This design was run with modified .lib files in place of the original ASAP7 PDK's. Gate delays, capacitances and power were changed (see the excerpt below), so these are not the results of the original ASAP7. The PDK's .lef, .gds and wire RC files are unchanged.

$ cat config.mk
export PLATFORM = asap7
export DESIGN_NAME = z80fi_bus_recorder
export DESIGN_NICKNAME = d
export VERILOG_FILES = /design/src/rtl/z80fi_bus_recorder.sv
export SDC_FILE = /design/constraint.sdc
export NUM_CORES = 1
export LEC_CHECK = 0
export BUFFER_PORTS_ARGS = -buffer_cell BUFx2_ASAP7_75t_R
export CAP_MARGIN = 20
export CORE_MARGIN = 2
export CORE_UTILIZATION = 60
export CORNER = TC
export DETAILED_ROUTE_END_ITERATION = 8
export GPL_TIMING_DRIVEN = 0
export PLACE_DENSITY = 0.86
export RECOVER_POWER = 50
export SYNTH_ARGS = -nofsm -noshare
export SYNTH_HDL_FRONTEND = slang
export SYNTH_SLANG_ARGS = --single-unit
export TC_NLDM_LIB_FILES = /design/modified/asap7sc7p5t_AO_RVT_TT_nldm_211120.lib /design/modified/asap7sc7p5t_INVBUF_RVT_TT_nldm_220122.lib /design/modified/asap7sc7p5t_OA_RVT_TT_nldm_211120.lib /design/modified/asap7sc7p5t_SIMPLE_RVT_TT_nldm_211120.lib /design/modified/asap7sc7p5t_SEQ_RVT_TT_nldm_220123.lib
$ cat constraint.sdc
# times in ps, capacitances in fF
create_clock -name clk -period 510 [get_ports clk]
set_input_delay 25.5 -clock clk [delete_from_list [all_inputs] [get_ports clk]]
set_output_delay 25.5 -clock clk [all_outputs]
set_load 0.5 [all_outputs]
$ cat src/rtl/z80fi_bus_recorder.sv
// Passive z80fi bus recorder: watches T-state bus strobes and assembles one
// per-instruction record (bytes, M-cycle types, T-counts, first mem read/write).
module z80fi_bus_recorder #(
  parameter int MAX_MCYCLES = 4
) (
  input  logic        clk,
  input  logic        reset_n,
  input  logic        insn_start,
  input  logic        mcycle_start,
  input  logic        m1_n,
  input  logic        mreq_n,
  input  logic        iorq_n,
  input  logic        rd_n,
  input  logic        wr_n,
  input  logic [15:0] addr,
  input  logic [7:0]  data,
  output logic        z80fi_valid,
  output logic [31:0] z80fi_insn,
  output logic [2:0]  z80fi_insn_len,
  output logic [15:0] z80fi_reg_ip_in,
  output logic [2:0]  z80fi_mcycle_type1,
  output logic [2:0]  z80fi_mcycle_type2,
  output logic [2:0]  z80fi_mcycle_type3,
  output logic [2:0]  z80fi_mcycle_type4,
  output logic [3:0]  z80fi_tcycles1,
  output logic [3:0]  z80fi_tcycles2,
  output logic [3:0]  z80fi_tcycles3,
  output logic [3:0]  z80fi_tcycles4,
  output logic [15:0] z80fi_bus_raddr,
  output logic [7:0]  z80fi_bus_rdata,
  output logic [15:0] z80fi_bus_waddr,
  output logic [7:0]  z80fi_bus_wdata,
  output logic        rec_overflow,
  output logic        dbg_state
);

  localparam logic [2:0] CYCLE_NONE     = 3'd0;
  localparam logic [2:0] CYCLE_M1       = 3'd1;
  localparam logic [2:0] CYCLE_RDWR_MEM = 3'd2;
  localparam logic [2:0] CYCLE_RDWR_IO  = 3'd3;
  localparam logic [2:0] CYCLE_INTERNAL = 3'd4;

  localparam int IW = $clog2(MAX_MCYCLES + 2);
  localparam logic [IW-1:0] MAX_IDX = IW'(MAX_MCYCLES);

  typedef enum logic {IDLE = 1'b0, COLLECT = 1'b1} state_t;

  typedef struct packed {
    logic [31:0]     insn;
    logic [2:0]      len;
    logic [15:0]     ip;
    logic [3:0][2:0] types;
    logic [3:0][3:0] tcs;
    logic [15:0]     raddr;
    logic [7:0]      rdata;
    logic [15:0]     waddr;
    logic [7:0]      wdata;
    logic            ovf;
  } rec_t;

  // Strobe history of the M-cycle in progress; bytes keep the last strobed clock.
  typedef struct packed {
    logic        m1;
    logic        mreq;
    logic        iorq;
    logic        rd;
    logic        wr;
    logic [15:0] rd_addr;
    logic [7:0]  rd_data;
    logic [15:0] wr_addr;
    logic [7:0]  wr_data;
  } cyc_t;

  state_t         state_q, state_d;
  rec_t           rec_q, closed, open_rec, out_q;
  cyc_t           cyc_q, cyc_d;
  logic           valid_q, emit;
  logic           rdone_q, wdone_q, rdone_c, wdone_c;
  logic [IW-1:0]  idx_q, idx_close;
  logic [3:0]     tcnt_q;
  logic [2:0]     cyc_type;
  logic [15:0]    exp_addr;
  logic           is_mem, do_append;

  always_comb begin
    state_d = state_q;
    emit    = 1'b0;
    if (insn_start) begin
      state_d = COLLECT;
      emit    = (state_q == COLLECT);
    end
  end

  always_comb begin
    cyc_d = (insn_start || mcycle_start) ? '0 : cyc_q;
    cyc_d.m1   = cyc_d.m1   | (!m1_n && !mreq_n);
    cyc_d.mreq = cyc_d.mreq | !mreq_n;
    cyc_d.iorq = cyc_d.iorq | !iorq_n;
    cyc_d.rd   = cyc_d.rd   | !rd_n;
    cyc_d.wr   = cyc_d.wr   | !wr_n;
    if (!rd_n) begin
      cyc_d.rd_addr = addr;
      cyc_d.rd_data = data;
    end
    if (!wr_n) begin
      cyc_d.wr_addr = addr;
      cyc_d.wr_data = data;
    end
    open_rec    = '0;
    open_rec.ip = addr;
  end

  // Record as it looks once the current M-cycle is folded in.
  always_comb begin
    if (cyc_q.m1)        cyc_type = CYCLE_M1;
    else if (cyc_q.mreq) cyc_type = CYCLE_RDWR_MEM;
    else if (cyc_q.iorq) cyc_type = CYCLE_RDWR_IO;
    else                 cyc_type = CYCLE_INTERNAL;

    closed    = rec_q;
    rdone_c   = rdone_q;
    wdone_c   = wdone_q;
    idx_close = idx_q;
    exp_addr  = rec_q.ip + 16'(rec_q.len);
    is_mem    = (cyc_type == CYCLE_RDWR_MEM);
    do_append = (cyc_type == CYCLE_M1) ||
                (is_mem && cyc_q.rd && (cyc_q.rd_addr == exp_addr));

    for (int k = 0; k < 4; k++) begin
      if (k < MAX_MCYCLES && idx_q == IW'(k + 1)) begin
        closed.types[k] = cyc_type;
        closed.tcs[k]   = tcnt_q;
      end
    end
    if (idx_q > MAX_IDX) closed.ovf = 1'b1;
    else                 idx_close = idx_q + 1'b1;

    if (do_append) begin
      if (rec_q.len == 3'd4) begin
        closed.ovf = 1'b1;
      end else begin
        for (int k = 0; k < 4; k++) begin
          if (rec_q.len == 3'(k)) closed.insn[8*k +: 8] = cyc_q.rd_data;
        end
        closed.len = rec_q.len + 3'd1;
      end
    end

    if (is_mem && cyc_q.rd && !do_append && !rdone_q) begin
      closed.raddr = cyc_q.rd_addr;
      closed.rdata = cyc_q.rd_data;
      rdone_c      = 1'b1;
    end
    if (is_mem && cyc_q.wr && !wdone_q) begin
      closed.waddr = cyc_q.wr_addr;
      closed.wdata = cyc_q.wr_data;
      wdone_c      = 1'b1;
    end
  end

  always_ff @(posedge clk or negedge reset_n) begin
    if (!reset_n) begin
      state_q <= IDLE;
      rec_q   <= '0;
      out_q   <= '0;
      cyc_q   <= '0;
      valid_q <= 1'b0;
      rdone_q <= 1'b0;
      wdone_q <= 1'b0;
      idx_q   <= '0;
      tcnt_q  <= '0;
    end else begin
      state_q <= state_d;
      valid_q <= emit;
      cyc_q   <= cyc_d;
      if (emit) out_q <= closed;
      if (insn_start) begin
        rec_q   <= open_rec;
        rdone_q <= 1'b0;
        wdone_q <= 1'b0;
        idx_q   <= IW'(1);
        tcnt_q  <= 4'd1;
      end else if (state_q == COLLECT) begin
        if (mcycle_start) begin
          rec_q   <= closed;
          rdone_q <= rdone_c;
          wdone_q <= wdone_c;
          idx_q   <= idx_close;
          tcnt_q  <= 4'd1;
        end else if (tcnt_q != 4'hF) begin
          tcnt_q <= tcnt_q + 4'd1;
        end
      end
    end
  end

  assign z80fi_valid        = valid_q;
  assign z80fi_insn         = out_q.insn;
  assign z80fi_insn_len     = out_q.len;
  assign z80fi_reg_ip_in    = out_q.ip;
  assign z80fi_mcycle_type1 = out_q.types[0];
  assign z80fi_mcycle_type2 = out_q.types[1];
  assign z80fi_mcycle_type3 = out_q.types[2];
  assign z80fi_mcycle_type4 = out_q.types[3];
  assign z80fi_tcycles1     = out_q.tcs[0];
  assign z80fi_tcycles2     = out_q.tcs[1];
  assign z80fi_tcycles3     = out_q.tcs[2];
  assign z80fi_tcycles4     = out_q.tcs[3];
  assign z80fi_bus_raddr    = out_q.raddr;
  assign z80fi_bus_rdata    = out_q.rdata;
  assign z80fi_bus_waddr    = out_q.waddr;
  assign z80fi_bus_wdata    = out_q.wdata;
  assign rec_overflow       = out_q.ovf;
  assign dbg_state          = state_q;

endmodule

$ cat asap7_excerpts/config.mk
# Excerpt of asap7/config.mk
# A value set with ?= is a default, which the design's own settings replace.
export DONT_USE_CELLS          = *x1p*_ASAP7* *xp*_ASAP7*
export DONT_USE_CELLS          += SDF* ICG*
export IO_PLACER_H             ?= M4
export IO_PLACER_V             ?= M5
export PLACE_DENSITY ?= 0.60
export MIN_ROUTING_LAYER       ?= M2
export MIN_CLK_ROUTING_LAYER   ?= M4
export MAX_ROUTING_LAYER       ?= M7
$ cat asap7_excerpts/tech.lef
# Excerpt of asap7/lef/asap7_tech_1x_201209.lef
LAYER M2
  TYPE ROUTING ;
  DIRECTION HORIZONTAL ;
  WIDTH 0.018 ;
  PITCH 0.045 0.036 ;
END M2
LAYER M3
  TYPE ROUTING ;
  DIRECTION VERTICAL ;
  PITCH 0.036 ;
  WIDTH 0.018 ;
END M3
LAYER M4
  TYPE ROUTING ;
  DIRECTION HORIZONTAL ;
  PITCH 0.048 ;
  WIDTH 0.024 ;
END M4
LAYER M5
  TYPE ROUTING ;
  DIRECTION VERTICAL ;
  PITCH 0.048 ;
  WIDTH 0.024 ;
END M5
LAYER M6
  TYPE ROUTING ;
  DIRECTION HORIZONTAL ;
  PITCH 0.064 ;
  WIDTH 0.032 ;
END M6
LAYER M7
  TYPE ROUTING ;
  DIRECTION VERTICAL ;
  PITCH 0.064 ;
  WIDTH 0.032 ;
  TYPE ROUTING ;
  DIRECTION VERTICAL ;
END M7
# Excerpt of asap7/lef/asap7sc7p5t_28_R_1x_220121a.lef
SITE asap7sc7p5t
  CLASS CORE ;
  SIZE 0.054 BY 0.270 ;
END asap7sc7p5t
$ cat asap7_excerpts/setRC.tcl
# Excerpt of asap7/setRC.tcl
# kohm/um and fF/um, for estimates until the routed wires are extracted.
set_layer_rc -layer M2 -resistance 4.62311E-02 -capacitance 1.84542E-01
set_layer_rc -layer M3 -resistance 3.63251E-02 -capacitance 1.53955E-01
set_layer_rc -layer M4 -resistance 2.03083E-02 -capacitance 1.89434E-01
set_layer_rc -layer M5 -resistance 1.93005E-02 -capacitance 1.71593E-01
set_layer_rc -layer M6 -resistance 1.18619E-02 -capacitance 1.76146E-01
set_layer_rc -layer M7 -resistance 1.25311E-02 -capacitance 1.47030E-01
set_wire_rc -signal -resistance 3.23151E-02 -capacitance 1.73323E-01
set_wire_rc -clock -resistance 5.13971E-02 -capacitance 1.44549E-01
$ cat asap7_excerpts/modified/cells.lib
/* modified .lib: these are not the original PDK's values */
/* An excerpt, not the whole library; the values are the modified ones that the flow read. Cells:
   for some kinds of gate, the type with the most total area after synthesis of run 1. It also
   covers part of the worst setup path after layout of run 1. Delay tables are given for some arcs
   of that path, cut to the rows and columns near its slews and loads. Of an arc's conditions, only
   those that set its delay on the path are kept. The other tables are samples, cut to their first
   index points. All files have the units and conditions of the first. Everything else is left out.
   */
/* /design/modified/asap7sc7p5t_AO_RVT_TT_nldm_211120.lib (modified) */
library (asap7sc7p5t_AO_RVT_TT_nldm_211120) {
  delay_model : table_lookup;
  capacitive_load_unit (1,ff);
  leakage_power_unit : "1pW";
  time_unit : "1ps";
  voltage_unit : "1V";
  nom_voltage : 0.7;
  lu_table_template (delay_template_7x7_x1) {
    variable_1 : input_net_transition;
    variable_2 : total_output_net_capacitance;
  }
  power_lut_template (power_template_7x7_x1) {
    variable_1 : input_transition_time;
    variable_2 : total_output_net_capacitance;
  }
  cell (AO21x1_ASAP7_75t_R) {
    area : 0.08748;
    leakage_power () {
      value : 75.2265;
    }
    pin (Y) {
      direction : output;
      function : "(A1 * A2) + (B)";
      max_capacitance : 46.08;
      internal_power () {
        related_pin : "B";
        when : "(!A1 * !A2)";
        rise_power (power_template_7x7_x1) {
          index_1 ("5, 10, 20");
          index_2 ("0.72, 1.44");
          values ( \
            "0.0849005, 0.0883058", \
            "0.0814061, 0.0846191", \
            "0.0779822, 0.0806901" \
          );
        }
      }
    }
    pin (A1) {
      direction : input;
      capacitance : 0.578266;
      rise_capacitance : 0.578266;
      fall_capacitance : 0.569378;
    }
    pin (A2) {
      direction : input;
      capacitance : 0.592821;
      rise_capacitance : 0.592821;
      fall_capacitance : 0.592394;
    }
    pin (B) {
      direction : input;
      capacitance : 0.593566;
      rise_capacitance : 0.58709;
      fall_capacitance : 0.593566;
    }
  }
  cell (AO32x1_ASAP7_75t_R) {
    area : 0.11664;
    pin (Y) {
      direction : output;
      function : "(A1 * A2 * A3) + (B1 * B2)";
      max_capacitance : 46.08;
      timing () {
        related_pin : "A1";
        timing_sense : positive_unate;
        timing_type : combinational;
        when : "(A2 * A3 * B1 * !B2)";
        cell_rise (delay_template_7x7_x1) {
          index_1 ("10, 20, 40");
          index_2 ("0.72, 1.44");
          values ( \
            "15.3756, 17.8201", \
            "17.3896, 19.8277", \
            "20.7024, 23.1875" \
          );
        }
      }
    }
    pin (A1) {
      direction : input;
      capacitance : 0.522495;
      rise_capacitance : 0.518451;
      fall_capacitance : 0.522495;
    }
    pin (A2) {
      direction : input;
      capacitance : 0.433547;
      rise_capacitance : 0.433547;
      fall_capacitance : 0.429709;
    }
    pin (A3) {
      direction : input;
      capacitance : 0.48394;
      rise_capacitance : 0.48394;
      fall_capacitance : 0.479493;
    }
    pin (B1) {
      direction : input;
      capacitance : 0.460773;
      rise_capacitance : 0.460773;
      fall_capacitance : 0.460758;
    }
    pin (B2) {
      direction : input;
      capacitance : 0.417178;
      rise_capacitance : 0.417178;
      fall_capacitance : 0.411293;
    }
  }
}
/* /design/modified/asap7sc7p5t_INVBUF_RVT_TT_nldm_220122.lib (modified) */
library (asap7sc7p5t_INVBUF_RVT_TT_nldm_211120) {
  lu_table_template (delay_template_7x7_x1) {
    variable_1 : input_net_transition;
    variable_2 : total_output_net_capacitance;
  }
  cell (BUFx2_ASAP7_75t_R) {
    area : 0.0729;
    leakage_power () {
      value : 55.9347;
    }
    pin (Y) {
      direction : output;
      function : "A";
      max_capacitance : 92.16;
      timing () {
        related_pin : "A";
        timing_sense : positive_unate;
        timing_type : combinational;
        cell_rise (delay_template_7x7_x1) {
          index_1 ("10, 20, 40");
          index_2 ("2.88, 5.76, 11.52, 23.04");
          values ( \
            "14.0007, 17.88, 25.1297, 39.5125", \
            "16.0744, 19.8671, 27.1151, 41.5276", \
            "19.5552, 23.3874, 30.6664, 45.042" \
          );
        }
      }
    }
    pin (A) {
      direction : input;
      capacitance : 0.715934;
      rise_capacitance : 0.715934;
      fall_capacitance : 0.715868;
    }
  }
  cell (INVx1_ASAP7_75t_R) {
    area : 0.04374;
    leakage_power () {
      value : 33.2532;
    }
    pin (Y) {
      direction : output;
      function : "!A";
      max_capacitance : 46.08;
      timing () {
        related_pin : "A";
        timing_sense : negative_unate;
        timing_type : combinational;
        cell_rise (delay_template_7x7_x1) {
          index_1 ("5, 10");
          index_2 ("0.72, 1.44, 2.88");
          values ( \
            "4.42058, 6.2984, 9.96832", \
            "5.56759, 7.43418, 11.0803" \
          );
        }
      }
    }
    pin (A) {
      direction : input;
      capacitance : 0.638526;
      rise_capacitance : 0.638526;
      fall_capacitance : 0.638236;
    }
  }
}
/* /design/modified/asap7sc7p5t_OA_RVT_TT_nldm_211120.lib (modified) */
library (asap7sc7p5t_OA_RVT_TT_nldm_211120) {
  lu_table_template (delay_template_7x7_x1) {
    variable_1 : input_net_transition;
    variable_2 : total_output_net_capacitance;
  }
  power_lut_template (power_template_7x7_x1) {
    variable_1 : input_transition_time;
    variable_2 : total_output_net_capacitance;
  }
  cell (OAI21x1_ASAP7_75t_R) {
    area : 0.11664;
    pin (Y) {
      direction : output;
      function : "(!A1 * !A2) + (!B)";
      max_capacitance : 46.08;
      timing () {
        related_pin : "A2";
        timing_sense : negative_unate;
        timing_type : combinational;
        cell_rise (delay_template_7x7_x1) {
          index_1 ("10, 20");
          index_2 ("2.88, 5.76");
          values ( \
            "11.7063, 18.1931", \
            "13.2565, 19.7491" \
          );
        }
      }
    }
    pin (A1) {
      direction : input;
      capacitance : 1.346;
      rise_capacitance : 1.346;
      fall_capacitance : 1.32743;
    }
    pin (A2) {
      direction : input;
      capacitance : 1.15252;
      rise_capacitance : 1.15252;
      fall_capacitance : 1.15243;
    }
    pin (B) {
      direction : input;
      capacitance : 1.51333;
      rise_capacitance : 1.51075;
      fall_capacitance : 1.51333;
    }
  }
  cell (OAI22x1_ASAP7_75t_R) {
    area : 0.1458;
    leakage_power () {
      value : 96.7692;
    }
    pin (Y) {
      direction : output;
      function : "(!A1 * !A2) + (!B1 * !B2)";
      max_capacitance : 46.08;
      internal_power () {
        related_pin : "B2";
        when : "(!A1 * A2 * !B1)";
        rise_power (power_template_7x7_x1) {
          index_1 ("5, 10");
          index_2 ("0.72, 1.44");
          values ( \
            "0.451798, 0.452785", \
            "0.444646, 0.444819" \
          );
        }
      }
    }
    pin (A1) {
      direction : input;
      capacitance : 1.29503;
      rise_capacitance : 1.27561;
      fall_capacitance : 1.29503;
    }
    pin (A2) {
      direction : input;
      capacitance : 1.46192;
      rise_capacitance : 1.46192;
      fall_capacitance : 1.45961;
    }
    pin (B1) {
      direction : input;
      capacitance : 1.18429;
      rise_capacitance : 1.18225;
      fall_capacitance : 1.18429;
    }
    pin (B2) {
      direction : input;
      capacitance : 1.35737;
      rise_capacitance : 1.35737;
      fall_capacitance : 1.33862;
    }
  }
}
/* /design/modified/asap7sc7p5t_SIMPLE_RVT_TT_nldm_211120.lib (modified) */
library (asap7sc7p5t_SIMPLE_RVT_TT_nldm_211120) {
  lu_table_template (delay_template_7x7_x1) {
    variable_1 : input_net_transition;
    variable_2 : total_output_net_capacitance;
  }
  cell (AND3x1_ASAP7_75t_R) {
    area : 0.08748;
    leakage_power () {
      value : 41.3116;
    }
    pin (Y) {
      direction : output;
      function : "(A * B * C)";
      max_capacitance : 46.08;
    }
    pin (A) {
      direction : input;
      capacitance : 0.672321;
      rise_capacitance : 0.671576;
      fall_capacitance : 0.672321;
    }
    pin (B) {
      direction : input;
      capacitance : 0.630437;
      rise_capacitance : 0.630437;
      fall_capacitance : 0.616855;
    }
    pin (C) {
      direction : input;
      capacitance : 0.629611;
      rise_capacitance : 0.629611;
      fall_capacitance : 0.614776;
    }
  }
  cell (AND3x4_ASAP7_75t_R) {
    area : 0.20412;
    pin (Y) {
      direction : output;
      function : "(A * B * C)";
      max_capacitance : 184.32;
      timing () {
        related_pin : "B";
        timing_sense : positive_unate;
        timing_type : combinational;
        cell_rise (delay_template_7x7_x1) {
          index_1 ("10, 20");
          index_2 ("5.76, 11.52");
          values ( \
            "27.211, 33.0347", \
            "29.2887, 35.1136" \
          );
        }
      }
    }
    pin (A) {
      direction : input;
      capacitance : 1.1342;
      rise_capacitance : 1.13258;
      fall_capacitance : 1.1342;
    }
    pin (B) {
      direction : input;
      capacitance : 1.08624;
      rise_capacitance : 1.08624;
      fall_capacitance : 1.04466;
    }
    pin (C) {
      direction : input;
      capacitance : 1.12266;
      rise_capacitance : 1.12266;
      fall_capacitance : 1.07988;
    }
  }
  cell (FAx1_ASAP7_75t_R) {
    area : 0.20412;
    leakage_power () {
      value : 135.801;
    }
    pin (CON) {
      direction : output;
      function : "(!A * !B) + (!A * !CI) + (!B * !CI)";
      max_capacitance : 46.08;
      timing () {
        related_pin : "CI";
        timing_sense : negative_unate;
        timing_type : combinational;
        when : "(!A * B)";
        cell_rise (delay_template_7x7_x1) {
          index_1 ("10, 20");
          index_2 ("1.44, 2.88");
          values ( \
            "14.4915, 20.8925", \
            "16.2304, 22.6227" \
          );
        }
      }
    }
    pin (SN) {
      direction : output;
      function : "(A * B * !CI) + (A * !B * CI) + (!A * B * CI) + (!A * !B * !CI)";
      max_capacitance : 46.08;
    }
    pin (A) {
      direction : input;
      capacitance : 2.26543;
      rise_capacitance : 2.26088;
      fall_capacitance : 2.26543;
    }
    pin (B) {
      direction : input;
      capacitance : 2.47592;
      rise_capacitance : 2.47487;
      fall_capacitance : 2.47592;
    }
    pin (CI) {
      direction : input;
      capacitance : 1.85313;
      rise_capacitance : 1.85045;
      fall_capacitance : 1.85313;
    }
  }
  cell (NAND2x1_ASAP7_75t_R) {
    area : 0.08748;
    leakage_power () {
      value : 36.4942;
    }
    pin (Y) {
      direction : output;
      function : "(!A) + (!B)";
      max_capacitance : 46.08;
      timing () {
        related_pin : "A";
        timing_sense : negative_unate;
        timing_type : combinational;
        cell_rise (delay_template_7x7_x1) {
          index_1 ("5, 10, 20");
          index_2 ("0.72, 1.44");
          values ( \
            "5.49986, 7.07089", \
            "6.40902, 8.03162", \
            "8.34787, 9.93989" \
          );
        }
      }
    }
    pin (A) {
      direction : input;
      capacitance : 1.38626;
      rise_capacitance : 1.38626;
      fall_capacitance : 1.33556;
    }
    pin (B) {
      direction : input;
      capacitance : 1.38646;
      rise_capacitance : 1.38438;
      fall_capacitance : 1.38646;
    }
  }
  cell (NOR2x1_ASAP7_75t_R) {
    area : 0.08748;
    leakage_power () {
      value : 48.4171;
    }
    pin (Y) {
      direction : output;
      function : "(!A * !B)";
      max_capacitance : 46.08;
      timing () {
        related_pin : "B";
        timing_sense : negative_unate;
        timing_type : combinational;
        cell_fall (delay_template_7x7_x1) {
          index_1 ("20, 40");
          index_2 ("0.72, 1.44, 2.88");
          values ( \
            "6.6588, 8.45544, 11.3242", \
            "8.70863, 11.1574, 14.9365" \
          );
        }
      }
    }
    pin (A) {
      direction : input;
      capacitance : 1.0314;
      rise_capacitance : 0.992655;
      fall_capacitance : 1.0314;
    }
    pin (B) {
      direction : input;
      capacitance : 1.0477;
      rise_capacitance : 1.0477;
      fall_capacitance : 1.04515;
    }
  }
  cell (OR3x1_ASAP7_75t_R) {
    area : 0.08748;
    leakage_power () {
      value : 56.3083;
    }
    pin (Y) {
      direction : output;
      function : "(A) + (B) + (C)";
      max_capacitance : 46.08;
    }
    pin (A) {
      direction : input;
      capacitance : 0.887263;
      rise_capacitance : 0.887263;
      fall_capacitance : 0.884118;
    }
    pin (B) {
      direction : input;
      capacitance : 0.829593;
      rise_capacitance : 0.812615;
      fall_capacitance : 0.829593;
    }
    pin (C) {
      direction : input;
      capacitance : 0.830022;
      rise_capacitance : 0.81146;
      fall_capacitance : 0.830022;
    }
  }
  cell (OR5x1_ASAP7_75t_R) {
    area : 0.11664;
    pin (Y) {
      direction : output;
      function : "(A) + (B) + (C) + (D) + (E)";
      max_capacitance : 46.08;
      timing () {
        related_pin : "B";
        timing_sense : positive_unate;
        timing_type : combinational;
        cell_fall (delay_template_7x7_x1) {
          index_1 ("5, 10, 20");
          index_2 ("0.72, 1.44, 2.88");
          values ( \
            "22.966, 25.5402, 29.6846", \
            "23.5668, 26.1563, 30.2832", \
            "24.7764, 27.3685, 31.4999" \
          );
        }
      }
    }
    pin (A) {
      direction : input;
      capacitance : 0.774992;
      rise_capacitance : 0.774992;
      fall_capacitance : 0.772946;
    }
    pin (B) {
      direction : input;
      capacitance : 0.7045;
      rise_capacitance : 0.687234;
      fall_capacitance : 0.7045;
    }
    pin (C) {
      direction : input;
      capacitance : 0.702009;
      rise_capacitance : 0.684248;
      fall_capacitance : 0.702009;
    }
    pin (D) {
      direction : input;
      capacitance : 0.702954;
      rise_capacitance : 0.685561;
      fall_capacitance : 0.702954;
    }
    pin (E) {
      direction : input;
      capacitance : 0.758916;
      rise_capacitance : 0.740263;
      fall_capacitance : 0.758916;
    }
  }
  cell (TIEHIx1_ASAP7_75t_R) {
    area : 0.04374;
    leakage_power () {
      value : 0.508563;
    }
    pin (H) {
      direction : output;
      function : "1";
    }
  }
  cell (XNOR2x2_ASAP7_75t_R) {
    area : 0.16038;
    leakage_power () {
      value : 134.826;
    }
    pin (Y) {
      direction : output;
      function : "(A * B) + (!A * !B)";
      max_capacitance : 92.16;
    }
    pin (A) {
      direction : input;
      capacitance : 1.02129;
      rise_capacitance : 1.01681;
      fall_capacitance : 1.02129;
    }
    pin (B) {
      direction : input;
      capacitance : 0.987365;
      rise_capacitance : 0.987365;
      fall_capacitance : 0.877559;
    }
  }
  cell (XOR2x2_ASAP7_75t_R) {
    area : 0.16038;
    pin (Y) {
      direction : output;
      function : "(A * !B) + (!A * B)";
      max_capacitance : 92.16;
      timing () {
        related_pin : "B";
        timing_sense : positive_unate;
        timing_type : combinational;
        when : "!A";
        cell_fall (delay_template_7x7_x1) {
          index_1 ("10, 20, 40");
          index_2 ("1.44, 2.88");
          values ( \
            "14.9315, 16.8845", \
            "16.3624, 18.317", \
            "19.0082, 20.9691" \
          );
        }
      }
    }
    pin (A) {
      direction : input;
      capacitance : 0.966879;
      rise_capacitance : 0.881104;
      fall_capacitance : 0.966879;
    }
    pin (B) {
      direction : input;
      capacitance : 1.02063;
      rise_capacitance : 1.02063;
      fall_capacitance : 1.01255;
    }
  }
}
/* /design/modified/asap7sc7p5t_SEQ_RVT_TT_nldm_220123.lib (modified) */
library (asap7sc7p5t_SEQ_RVT_TT_nldm_220123) {
  lu_table_template (delay_template_7x7) {
    variable_1 : input_net_transition;
    variable_2 : total_output_net_capacitance;
  }
  power_lut_template (passive_power_template_7x1) {
    variable_1 : input_transition_time;
  }
  cell (DFFASRHQNx1_ASAP7_75t_R) {
    area : 0.37908;
    leakage_power () {
      value : 135.621;
    }
    pin (QN) {
      direction : output;
      function : "IQN";
      max_capacitance : 46.08;
      timing () {
        related_pin : "CLK";
        timing_sense : non_unate;
        timing_type : rising_edge;
        cell_rise (delay_template_7x7) {
          index_1 ("10, 20, 40");
          index_2 ("1.44, 2.88, 5.76");
          values ( \
            "55.2858, 63.3939, 76.7965", \
            "58.4899, 66.5892, 79.9871", \
            "63.7749, 71.8846, 85.2863" \
          );
        }
      }
    }
    pin (CLK) {
      direction : input;
      capacitance : 0.509189;
      rise_capacitance : 0.509189;
      fall_capacitance : 0.507206;
      internal_power () {
        when : "(!D * !RESETN * !SETN * !QN)";
        rise_power (passive_power_template_7x1) {
          index_1 ("5, 10, 20");
          values ( \
            "0.336438, 0.332776, 0.326627" \
          );
        }
      }
    }
    pin (D) {
      direction : input;
      capacitance : 0.617847;
      rise_capacitance : 0.617847;
      fall_capacitance : 0.614631;
    }
    pin (RESETN) {
      direction : input;
      capacitance : 0.813769;
      rise_capacitance : 0.813769;
      fall_capacitance : 0.811056;
    }
    pin (SETN) {
      direction : input;
      capacitance : 1.1874;
      rise_capacitance : 1.18496;
      fall_capacitance : 1.1874;
    }
    ff (IQN,IQNN) {
      clear : "!SETN";
      clocked_on : "CLK";
      next_state : "!D";
      preset : "!RESETN";
    }
  }
}
The following results are with the modified .lib, not the original.
# Yosys cells after proc, flatten, opt, wreduce, memory -nomap -nowiden
# Index checks and enable logic that the tools add are counted.
# word_totals
out_inout_bits,130
reg_bits,320
elab_cells,145
in_bits,33
# op_classes
order_cmp,1
n_addsub,4
reduce_logical,28
eq_ne,15
bitwise_logic,5
mux,45
# op_table
op,count
$mux 128,3
$mux 24,4
$mux 35,2
$mux 53,1
$mux 3,11
$mux 4,8
$mux 8,4
$add 16x3->16,1
$eq 16x16->1,1
$eq 3x2->1 const B,5
$mux 1,12
$eq 3x1->1 const B,3
$reduce_and 3->1,3
$logic_not 1->1,8
$reduce_bool 2->1,4
$logic_and 1x1->1,7
$add 3x1->3 const B,2
$eq 3x3->1 const B,2
$or 1x1->1,5
$add 4x1->4 const B,1
$ne 2x1->1 const B,2
$ne 4x4->1 const B,1
$reduce_and 2->1,2
$gt 3x3->1 const B,1
other kinds (4),5

# Logic depth before layout (Yosys ltp)
# Gate-level depths: netlist of run 1.
# depth
depth_word,14
mapped_depth,15
ltp_nobuf,10

# Least setup slack after synthesis of run 1
# No wires, ideal clock.
# synth_path
path_type,reg2reg
startpoint,register rec_q[93] (netlist name)
endpoint,register rec_q[94] (netlist name)
stages_incl_launch_ff,15
synth_period_minus_slack_ps,363.8
t_required_ps,492.7
setup_slack_ps,146.2
path_buffers,4
setup_time_ps,17.3
arrival_ps,346.5
cell_sequence,DFFASRHQNx1 BUFx2 BUFx2 NOR2x1 FAx1 XOR2x2 OR4x1 OR4x1 OR5x1 OR5x1 BUFx3 OAI21x1 BUFx2 AND4x1 OA21x2
# synth_via
elab_chain_len,8
elab_cells_between_ends,11
classes_between,add/sub (2); eq/ne (2); mux (5); reduce/logical (2)
# synth_lines
element,line_no,rtl
start: declaration,75,"rec_t rec_q, closed, open_rec, out_q;"
start signal: assignment,178,rec_q <= open_rec;
start signal: assignment,185,rec_q <= closed;
$add 16x3->16,124,exp_addr = rec_q.ip + 16'(rec_q.len);
$eq 16x16->1,127,(is_mem && cyc_q.rd && (cyc_q.rd_addr == exp_addr));
$logic_and 1x1->1,127,
$logic_or 1x1->1,126,do_append = (cyc_type == CYCLE_M1) ||
$mux 35 *,138,if (do_append) begin
$mux 128 *,184,if (mcycle_start) begin
$mux 128 *,183,end else if (state_q == COLLECT) begin
$mux 128 *,177,if (insn_start) begin
# Mark *: on every way between the ends. The rest lies on a longest branch, timed or not. The select of a mux whose other input is x is not followed.
# A chain may end at the register's enable or synchronous reset.

# Worst setup path after layout of run 1
# layout_path
startpoint,register rec_q[93] (netlist name)
endpoint,register rec_q[104] (netlist name)
# The elaborated chain is that of the path after synthesis.

# Cells and area after synthesis of run 1, for the excerpt's cell types
# synth_cell_usage
lib_cell,count,area_um2
DFFASRHQNx1,320,121.306
AO21x1,140,12.247
OAI22x1,83,12.101
INVx1,245,10.716
AND3x1,99,8.661
BUFx2,104,7.582
NAND2x1,80,6.998
AO32x1,26,3.033
OR3x1,25,2.187
NOR2x1,24,2.100
XNOR2x2,12,1.925
XOR2x2,12,1.925
OAI21x1,8,0.933
AND3x4,3,0.612
OR5x1,4,0.467
FAx1,1,0.204
TIEHIx1,1,0.044
other types (19),312,37.937
all cells,1499,230.976

# Slew, load and delay along the final worst setup path of run 1
# With extracted wires. A load is pins plus wire; the timer also models wire resistance, so a delay can differ from the table's value at that load.
# layout_launch
path_type,reg2reg
launch_clk_at_ps,65.0
# layout_arcs
lib_cell,arc,edges,input_wire_delay_ps,input_transition_ps,fanout,load_fF,cell_delay_ps
DFFASRHQNx1,CLK->QN,rise->rise,0.0,11.5,3,2.98,64.2
BUFx2,A->Y,rise->rise,0.1,38.6,10,11.13,28.1
BUFx2,A->Y,rise->rise,0.8,36.4,10,10.86,28.3
NOR2x1,B->Y,rise->fall,1.0,34.7,1,2.00,11.8
FAx1,CI->CON,fall->rise,0.1,18.0,2,2.71,21.4
FAx1,CON->SN,rise->fall,0.0,37.7,1,1.12,11.4
XOR2x2,B->Y,fall->fall,0.1,21.5,1,1.41,16.5
OR4x1,D->Y,fall->fall,0.2,6.8,1,1.71,24.0
OR4x1,D->Y,fall->fall,0.4,12.8,1,1.14,23.1
OR5x1,B->Y,fall->fall,0.2,9.8,1,0.90,24.1
OR5x1,E->Y,fall->fall,0.1,9.8,2,1.86,30.2
BUFx3,A->Y,fall->fall,0.2,14.4,10,8.93,18.1
OAI21x1,A2->Y,fall->rise,1.1,16.9,4,5.56,18.1
BUFx4f,A->Y,rise->rise,1.2,34.1,10,9.67,20.0
AND3x4,B->Y,rise->rise,0.9,17.3,8,5.84,28.4
AO32x1,A1->Y,rise->rise,1.1,19.1,1,0.76,17.3
# layout_path_end
arrival_ps,457.6
t_required_ps,558.2
setup_slack_ps,100.7

The following results are with the modified .lib, not the original.
==> results.ini, run 1 <==
[outcome]
outcome=finished, violations left
violations=max-capacitance violations, max-slew violations

[logic_synthesis]
synth_area_per_cell_um2=0.154
yosysWarnings=1
synth_top_cell_by_area=DFFASRHQNx1
synth_area_leaders=DFFASRHQNx1 53%, AO21x1 5.3%, OAI22x1 5.2%
synth.most_common_cell=DFFASRHQNx1
yosysTopAreaCellShare_pct=52.5
async_reset_ff_share_pct=100
postSynthCellCount=1499
synth.distinct_cells=36
synthTopCellsByCount=320 x DFFASRHQNx1, 245 x INVx1, 140 x AO21x1, 104 x BUFx2, 99 x AND3x1
syn-cell-area_um2=231
synth-main-ff-cell=DFFASRHQNx1
synth_seq_cells=320
ys_seq_area_share_pct=52.5

[final_layout]
areaGrowthSynthToFinish_pct=20.6
nNetsFinal=2181
postLayoutCoreUtil_pct=73.3
nFillCells=1773
drive_gt1_share_pct=30.7
diodes=0

[sta]
setup_tns_ps=0
hold_viol=0
report.final.slew_viol_count=112
fmax_mhz=2440
finalCriticalPeriod_ps=409
setup_viol_count_final=0
slew_headroom_pct=-14.4
tightestPinTransition_ps=366
fin_crit_sh_pct=80.3
grt_setup_unrepaired=false
worst_slack_ps=101
clock_skew_ps=8.11

[cts]
cts_resized=0
clock_sinks=320
cts.path.max_buffers=3
cts_tree=built
insertion_delay_ps=69
htree_levels=1
cts-root-buf=BUFx4
clk_pin_slew_ps=13
cts_made_buffers=30

[worst_setup_path]
worstPathMaxFanout=10
critPathArrivalTime_ps=458
r2r_slack_ps=101
cp_top_family=simple AND/OR/NAND/NOR gates
crit_end=rec_q[104]$_DFFE_PN0P_
required_ps=558
critPathLaunchType=register
crit_start=rec_q[93]$_DFFE_PN0P_
critPathBufInv=4
critical_path.cell_chain=BUFx2 > BUFx2 > NOR2x1 > FAx1 > XOR2x2 > OR4x1 > OR4x1 > OR5x1 > OR5x1 > BUFx3 > OAI21x1 > BUFx4f > AND3x4 > AO32x1
reg2reg_to=rec_q[104]$_DFFE_PN0P_
ff2ff_path_depth=14
cp-end-kind=register
max_stage_delay_ps=64
crit_cells=14
cp_slowest_cell=DFFASRHQNx1
crit_type=reg2reg
r2r_start=rec_q[93]$_DFFE_PN0P_

[global_route]
grt_max_degree=102
grt_pass1_wl_mm=8.71
grt.total_usage_pct=11.9
grt.overflow.total=0
grt_pass1_vias=15600

[die]
initial_utilization_pct=60.8
io_pins=163
core_area_um2=380
die-width_um=23.6
die_y_um=23.6
dieArea_um2=558
rows=72

[route]
drt-total-wl_mm=5.74
dr.pass1.iters=4
via_count=17600
wl_per_cell_um=2.49
drt_iter0_markers=539
drc=0
drt-vias-per-instance=7.64
ant_nets=0

[power_and_ir_drop]
cellPowerDensity_nw_per_um2=6180
vdd_drop_max_mv=3.05
total_power_w=0.00172
power.leakage_nw=87.3

[worst_hold_path]
min_path_type=in2reg

[place]
io_buffers=162
dp_slack_ps=109
gp_congestion=0.589
hpwl_mm=4.14

[job]
drv_cap=1

## layer usage
layer,wire length (um),vias to the layer above,global-route usage (%)
M4,963,190,3.59
M7,0,-,0
M5,169,2,2.20
M1,-,6096,-
M3,2880,1788,24.9
M2,1720,9556,27.4
M6,0,0,0
## worst min-delay path, stage by stage
cell and delay, ps:
BUFx2 10, BUFx2 11, BUFx2 11, BUFx2 13
AO21x1 13
## sequential cells by signal (all words and copies together) (netlist names), 8 cells and up
signal	count
rec_q	112
z80fi_insn	32
z80fi_bus_rdata	8
z80fi_bus_waddr	16
cyc_q	53
closed	16
z80fi_bus_wdata	8
z80fi_bus_raddr	16
z80fi_reg_ip_in	16
## worst min-delay path by stage
stage | startpoint | to | depth (start not counted)
after floorplan | reset_n | closed[77]$_DFFE_PN0P_ | 0
after global placement | mreq_n | cyc_q[51]$_DFF_PN0_ | 2
after detailed placement | reset_n | z80fi_insn[7]$_DFFE_PN0P_ | 1
after CTS | addr[3] | cyc_q[35]$_DFFE_PN0P_ | 5
after global routing | addr[8] | cyc_q[16]$_DFFE_PN0P_ | 5
final | addr[3] | cyc_q[35]$_DFFE_PN0P_ | 5
## layout by cell type, fill, tap and decap left out, types with 38 or more instances in the layout
| master | count |
|---|---|
| NAND2x1 | 80 |
| AND3x1 | 99 |
| TIEHIx1 | 320 |
| BUFx2 | 399 |
| INVx1 | 251 |
| OA211x2 | 74 |
| AND2x2 | 38 |
| OAI22x1 | 83 |
| DFFASRHQNx1 | 320 |
| AO21x1 | 140 |
## cells by family after synthesis
kind of cell,synth area share [%]
simple gates,13.7
fa+ha+maj,0.145
buf+inv,8.34
xor+xnor,1.89
other cells,0.0189
compound gates,23.4
flops,52.5
## stage by stage
| step | instance area (um2) | cells | hold WS [ps] |
|---|---|---|---|
| global route | 278 | 2309 | 0.167 |
| global placement | 261 | 2124 | 30.9 |
| detailed placement | 262 | 2127 | 20.4 |
| finish | 278 | 2309 | 3.01 |
| floorplan | 245 | 1818 | 5.40 |
| CTS | 279 | 2301 | 0.276 |
## report_power, final
group          leakage [nW]  switching (W)  total [W]  internal, W
Clock                  4.06       0.000275   0.000540     0.000266
Sequential             23.8      0.0000464   0.000786     0.000739
Combinational          59.4       0.000229   0.000395     0.000166
Total                  87.3       0.000550    0.00172      0.00117
## what timing repair did
| item | CTS | global route |
|---|---|---|
| endpoints found under the hold margin | 208 | 10 |
| setup buffers | 0 | 0 |
| hold buffers | 124 | 8 |
| setup endpoints to repair | 0 | 0 |
## final cells by class
class / instances / area, um2 / area share [%]
clock buffer: 41 / 6.81 / 2.45
tie: 320 / 14.0 / 5.03
multi-input combinational: 819 / 90.4 / 32.5
buffer: 114 / 8.54 / 3.07
tap: 144 / 4.20 / 1.51
inverter: 245 / 10.7 / 3.85
clock inverter: 9 / 0.496 / 0.178
sequential: 320 / 121 / 43.6
timing repair buffer: 297 / 22.0 / 7.92
Power figures use the tool's default switching activity.
==> run 2: changes to the inputs <==
- CORE_UTILIZATION: 60 -> 54
- PLACE_DENSITY: 0.86 -> 0.82
- clock period: 510 -> 340 ps (I/O delays scaled with it)
The following results are with the modified .lib, not the original.
==> run 2 against run 1 <==
The run ends with max-capacitance violations, max-slew violations, negative setup slack unresolved. Register-to-register slack lost 100 ps. Die area grew 9.2%. Worst hold slack gained 3.5 ps. Clock skew shrank 1.0 ps. Setup slack lost 100 ps. Utilization shrank 5.8 points. Largest cell class unchanged. Largest power group unchanged.
==> results.ini, run 2 (synthesized netlist as in run 1, its figures left out) <==
[outcome]
outcome=finished, violations left
violations=max-capacitance violations, max-slew violations, negative setup slack

[die]
io_pins=163
core_area_um2=423
die_y_um=24.7
initial_utilization_pct=54.6
die-width_um=24.7
rows=76
dieArea_um2=609

[final_layout]
top_register=rec_q
postLayoutCoreUtil_pct=67.5
largest_register_ffs=112
layout_common_cells=457 x BUFx2, 320 x DFFASRHQNx1, 320 x TIEHIx1
diodes=0
final_area_um2=286
final_common_cell=BUFx2
nNetsFinal=2257
areaGrowthSynthToFinish_pct=23.7
drive_gt1_share_pct=33.4

[worst_hold_path]
min_path_type=in2reg
worstHoldStart=iorq_n
min_path_cells=8
min_to=cyc_q[50]$_DFF_PN0_

[sta]
fmax_mhz=2910
setup_tns_ps=-6.69
fin_crit_sh_pct=101
clock_skew_ps=7.08
setup_viol_count_final=10
hold_viol=0
worst_slack_ps=-3.23
report.final.slew_viol_count=274
tightestPinTransition_ps=451
finalCriticalPeriod_ps=343
slew_headroom_pct=-40.8
grt_setup_unrepaired=true

[route]
dr.pass1.iters=4
wl_m4_um=922
routed.top_layer=M5
drt-vias-per-instance=7.38
drt_iter0_markers=560
ant_nets=0
via_count=17700
drt-total-wl_mm=5.81
wl_m2_mm=1.76
wl_per_cell_um=2.42
wl_m3_mm=2.96
drc=0

[cts]
cts_tree=built
insertion_delay_ps=71
clk_pin_slew_ps=12
cts-root-buf=BUFx4
htree_levels=1
cts.path.max_buffers=3
cts_made_buffers=31
clock_sinks=320

[global_route]
grt.overflow.total=0
grt_max_degree=107
grt.total_usage_pct=11.1
grt_pass1_vias=15900
grt_pass1_wl_mm=8.88

[worst_setup_path]
worstPathMaxFanout=10
crit_type=reg2reg
reg2reg_to=rec_q[94]$_DFFE_PN0P_
r2r_start=closed[78]$_DFFE_PN0P_
required_ps=390
cp-end-kind=register
r2r_slack_ps=-3
critPathLaunchType=register
critPathArrivalTime_ps=393
ff2ff_path_depth=12

[place]
gp_congestion=0.598
dp_slack_ps=-39.7
io_buffers=162
placed_area_um2=263
hpwl_mm=4.25

[power_and_ir_drop]
cellPowerDensity_nw_per_um2=9350
vdd_drop_max_mv=4.12
power.leakage_nw=90.9
total_power_w=0.00267

[job]
drv_cap=2

[run 2: cell types whose count changed in the layout (fill, tap and decap cells not counted), sizes merged]
| cell | previous run | this run |
|---|---|---|
| BUF | 452 | 532 |
[run 2: power by group]
| group | internal [W] | switching (W) | total, W |
|---|---|---|---|
| logic | 0.000263 | 0.000350 | 0.000613 |
| registers | 0.00111 | 0.0000679 | 0.00118 |
| clock network | 0.000450 | 0.000431 | 0.000881 |
| total | 0.00182 | 0.000849 | 0.00267 |
[run 2: how the worst max path moves through the flow]
stage / from / to / slack [ps] / cells after the start
after floorplan: rec_q[93]$_DFFE_PN0P_ / rec_q[28]$_DFFE_PN0P_ / 0.2 / 14
after global placement: reset_n / z80fi_bus_wdata[5]$_DFFE_PN0P_ / -82 / 1
after detailed placement: rec_q[93]$_DFFE_PN0P_ / rec_q[105]$_DFFE_PN0P_ / -40 / 14
after CTS: closed[77]$_DFFE_PN0P_ / rec_q[94]$_DFFE_PN0P_ / 0.6 / 12
after global routing: closed[78]$_DFFE_PN0P_ / rec_q[94]$_DFFE_PN0P_ / -5 / 12
final: closed[78]$_DFFE_PN0P_ / rec_q[94]$_DFFE_PN0P_ / -3 / 12
[run 2: final cells by class]
type	count	area, um2
well taps	152	4.43
plain buffers	113	9.07
repair buffers	373	27.4
flip-flops and latches	320	121
tie cells	320	14.0
clock inverters	9	0.583
fillers	2004	138
multi-input cells	819	90.4
clock buffers	46	7.68
inverters	245	10.7
[run 2: metal layers]
layer / vias up / GRT usage [%]
M7: - / 0
M6: 0 / 0
M5: 0 / 2.04
M4: 169 / 3.08
M3: 1620 / 23.6
M2: 9646 / 25.5
M1: 6252 / -
[run 2: worst max-delay path, stage by stage, from the launching register on]
cell and delay, ps:
DFFASRHQNx1 64, INVx2 14, FAx1 35, XOR2x2 17, OR4x1 23, OR4x1 21, OR5x1 23, OR5x1 28
BUFx6f 15, OAI21x1 17, BUFx3 22, AND4x1 28, OA21x2 12
[run 2: through the flow]
stage                     hold WS (ps)  cells
after detailed placement          10.1   2135
after global routing              4.29   2397
after global placement            23.1   2132
final                             6.55   2397
after floorplan                  -3.10   1818
after CTS                         4.54   2394
[run 2: what timing repair did]
| item | CTS | global route |
|---|---|---|
| setup buffers | 10 | 2 |
| gates resized for setup | 8 | 9 |
| setup endpoints to repair | 121 | 85 |
| pin swaps | 4 | 28 |
| endpoints found under the hold margin | 397 | 0 |
| gates cloned | 0 | 1 |
| hold buffers | 195 | 0 |
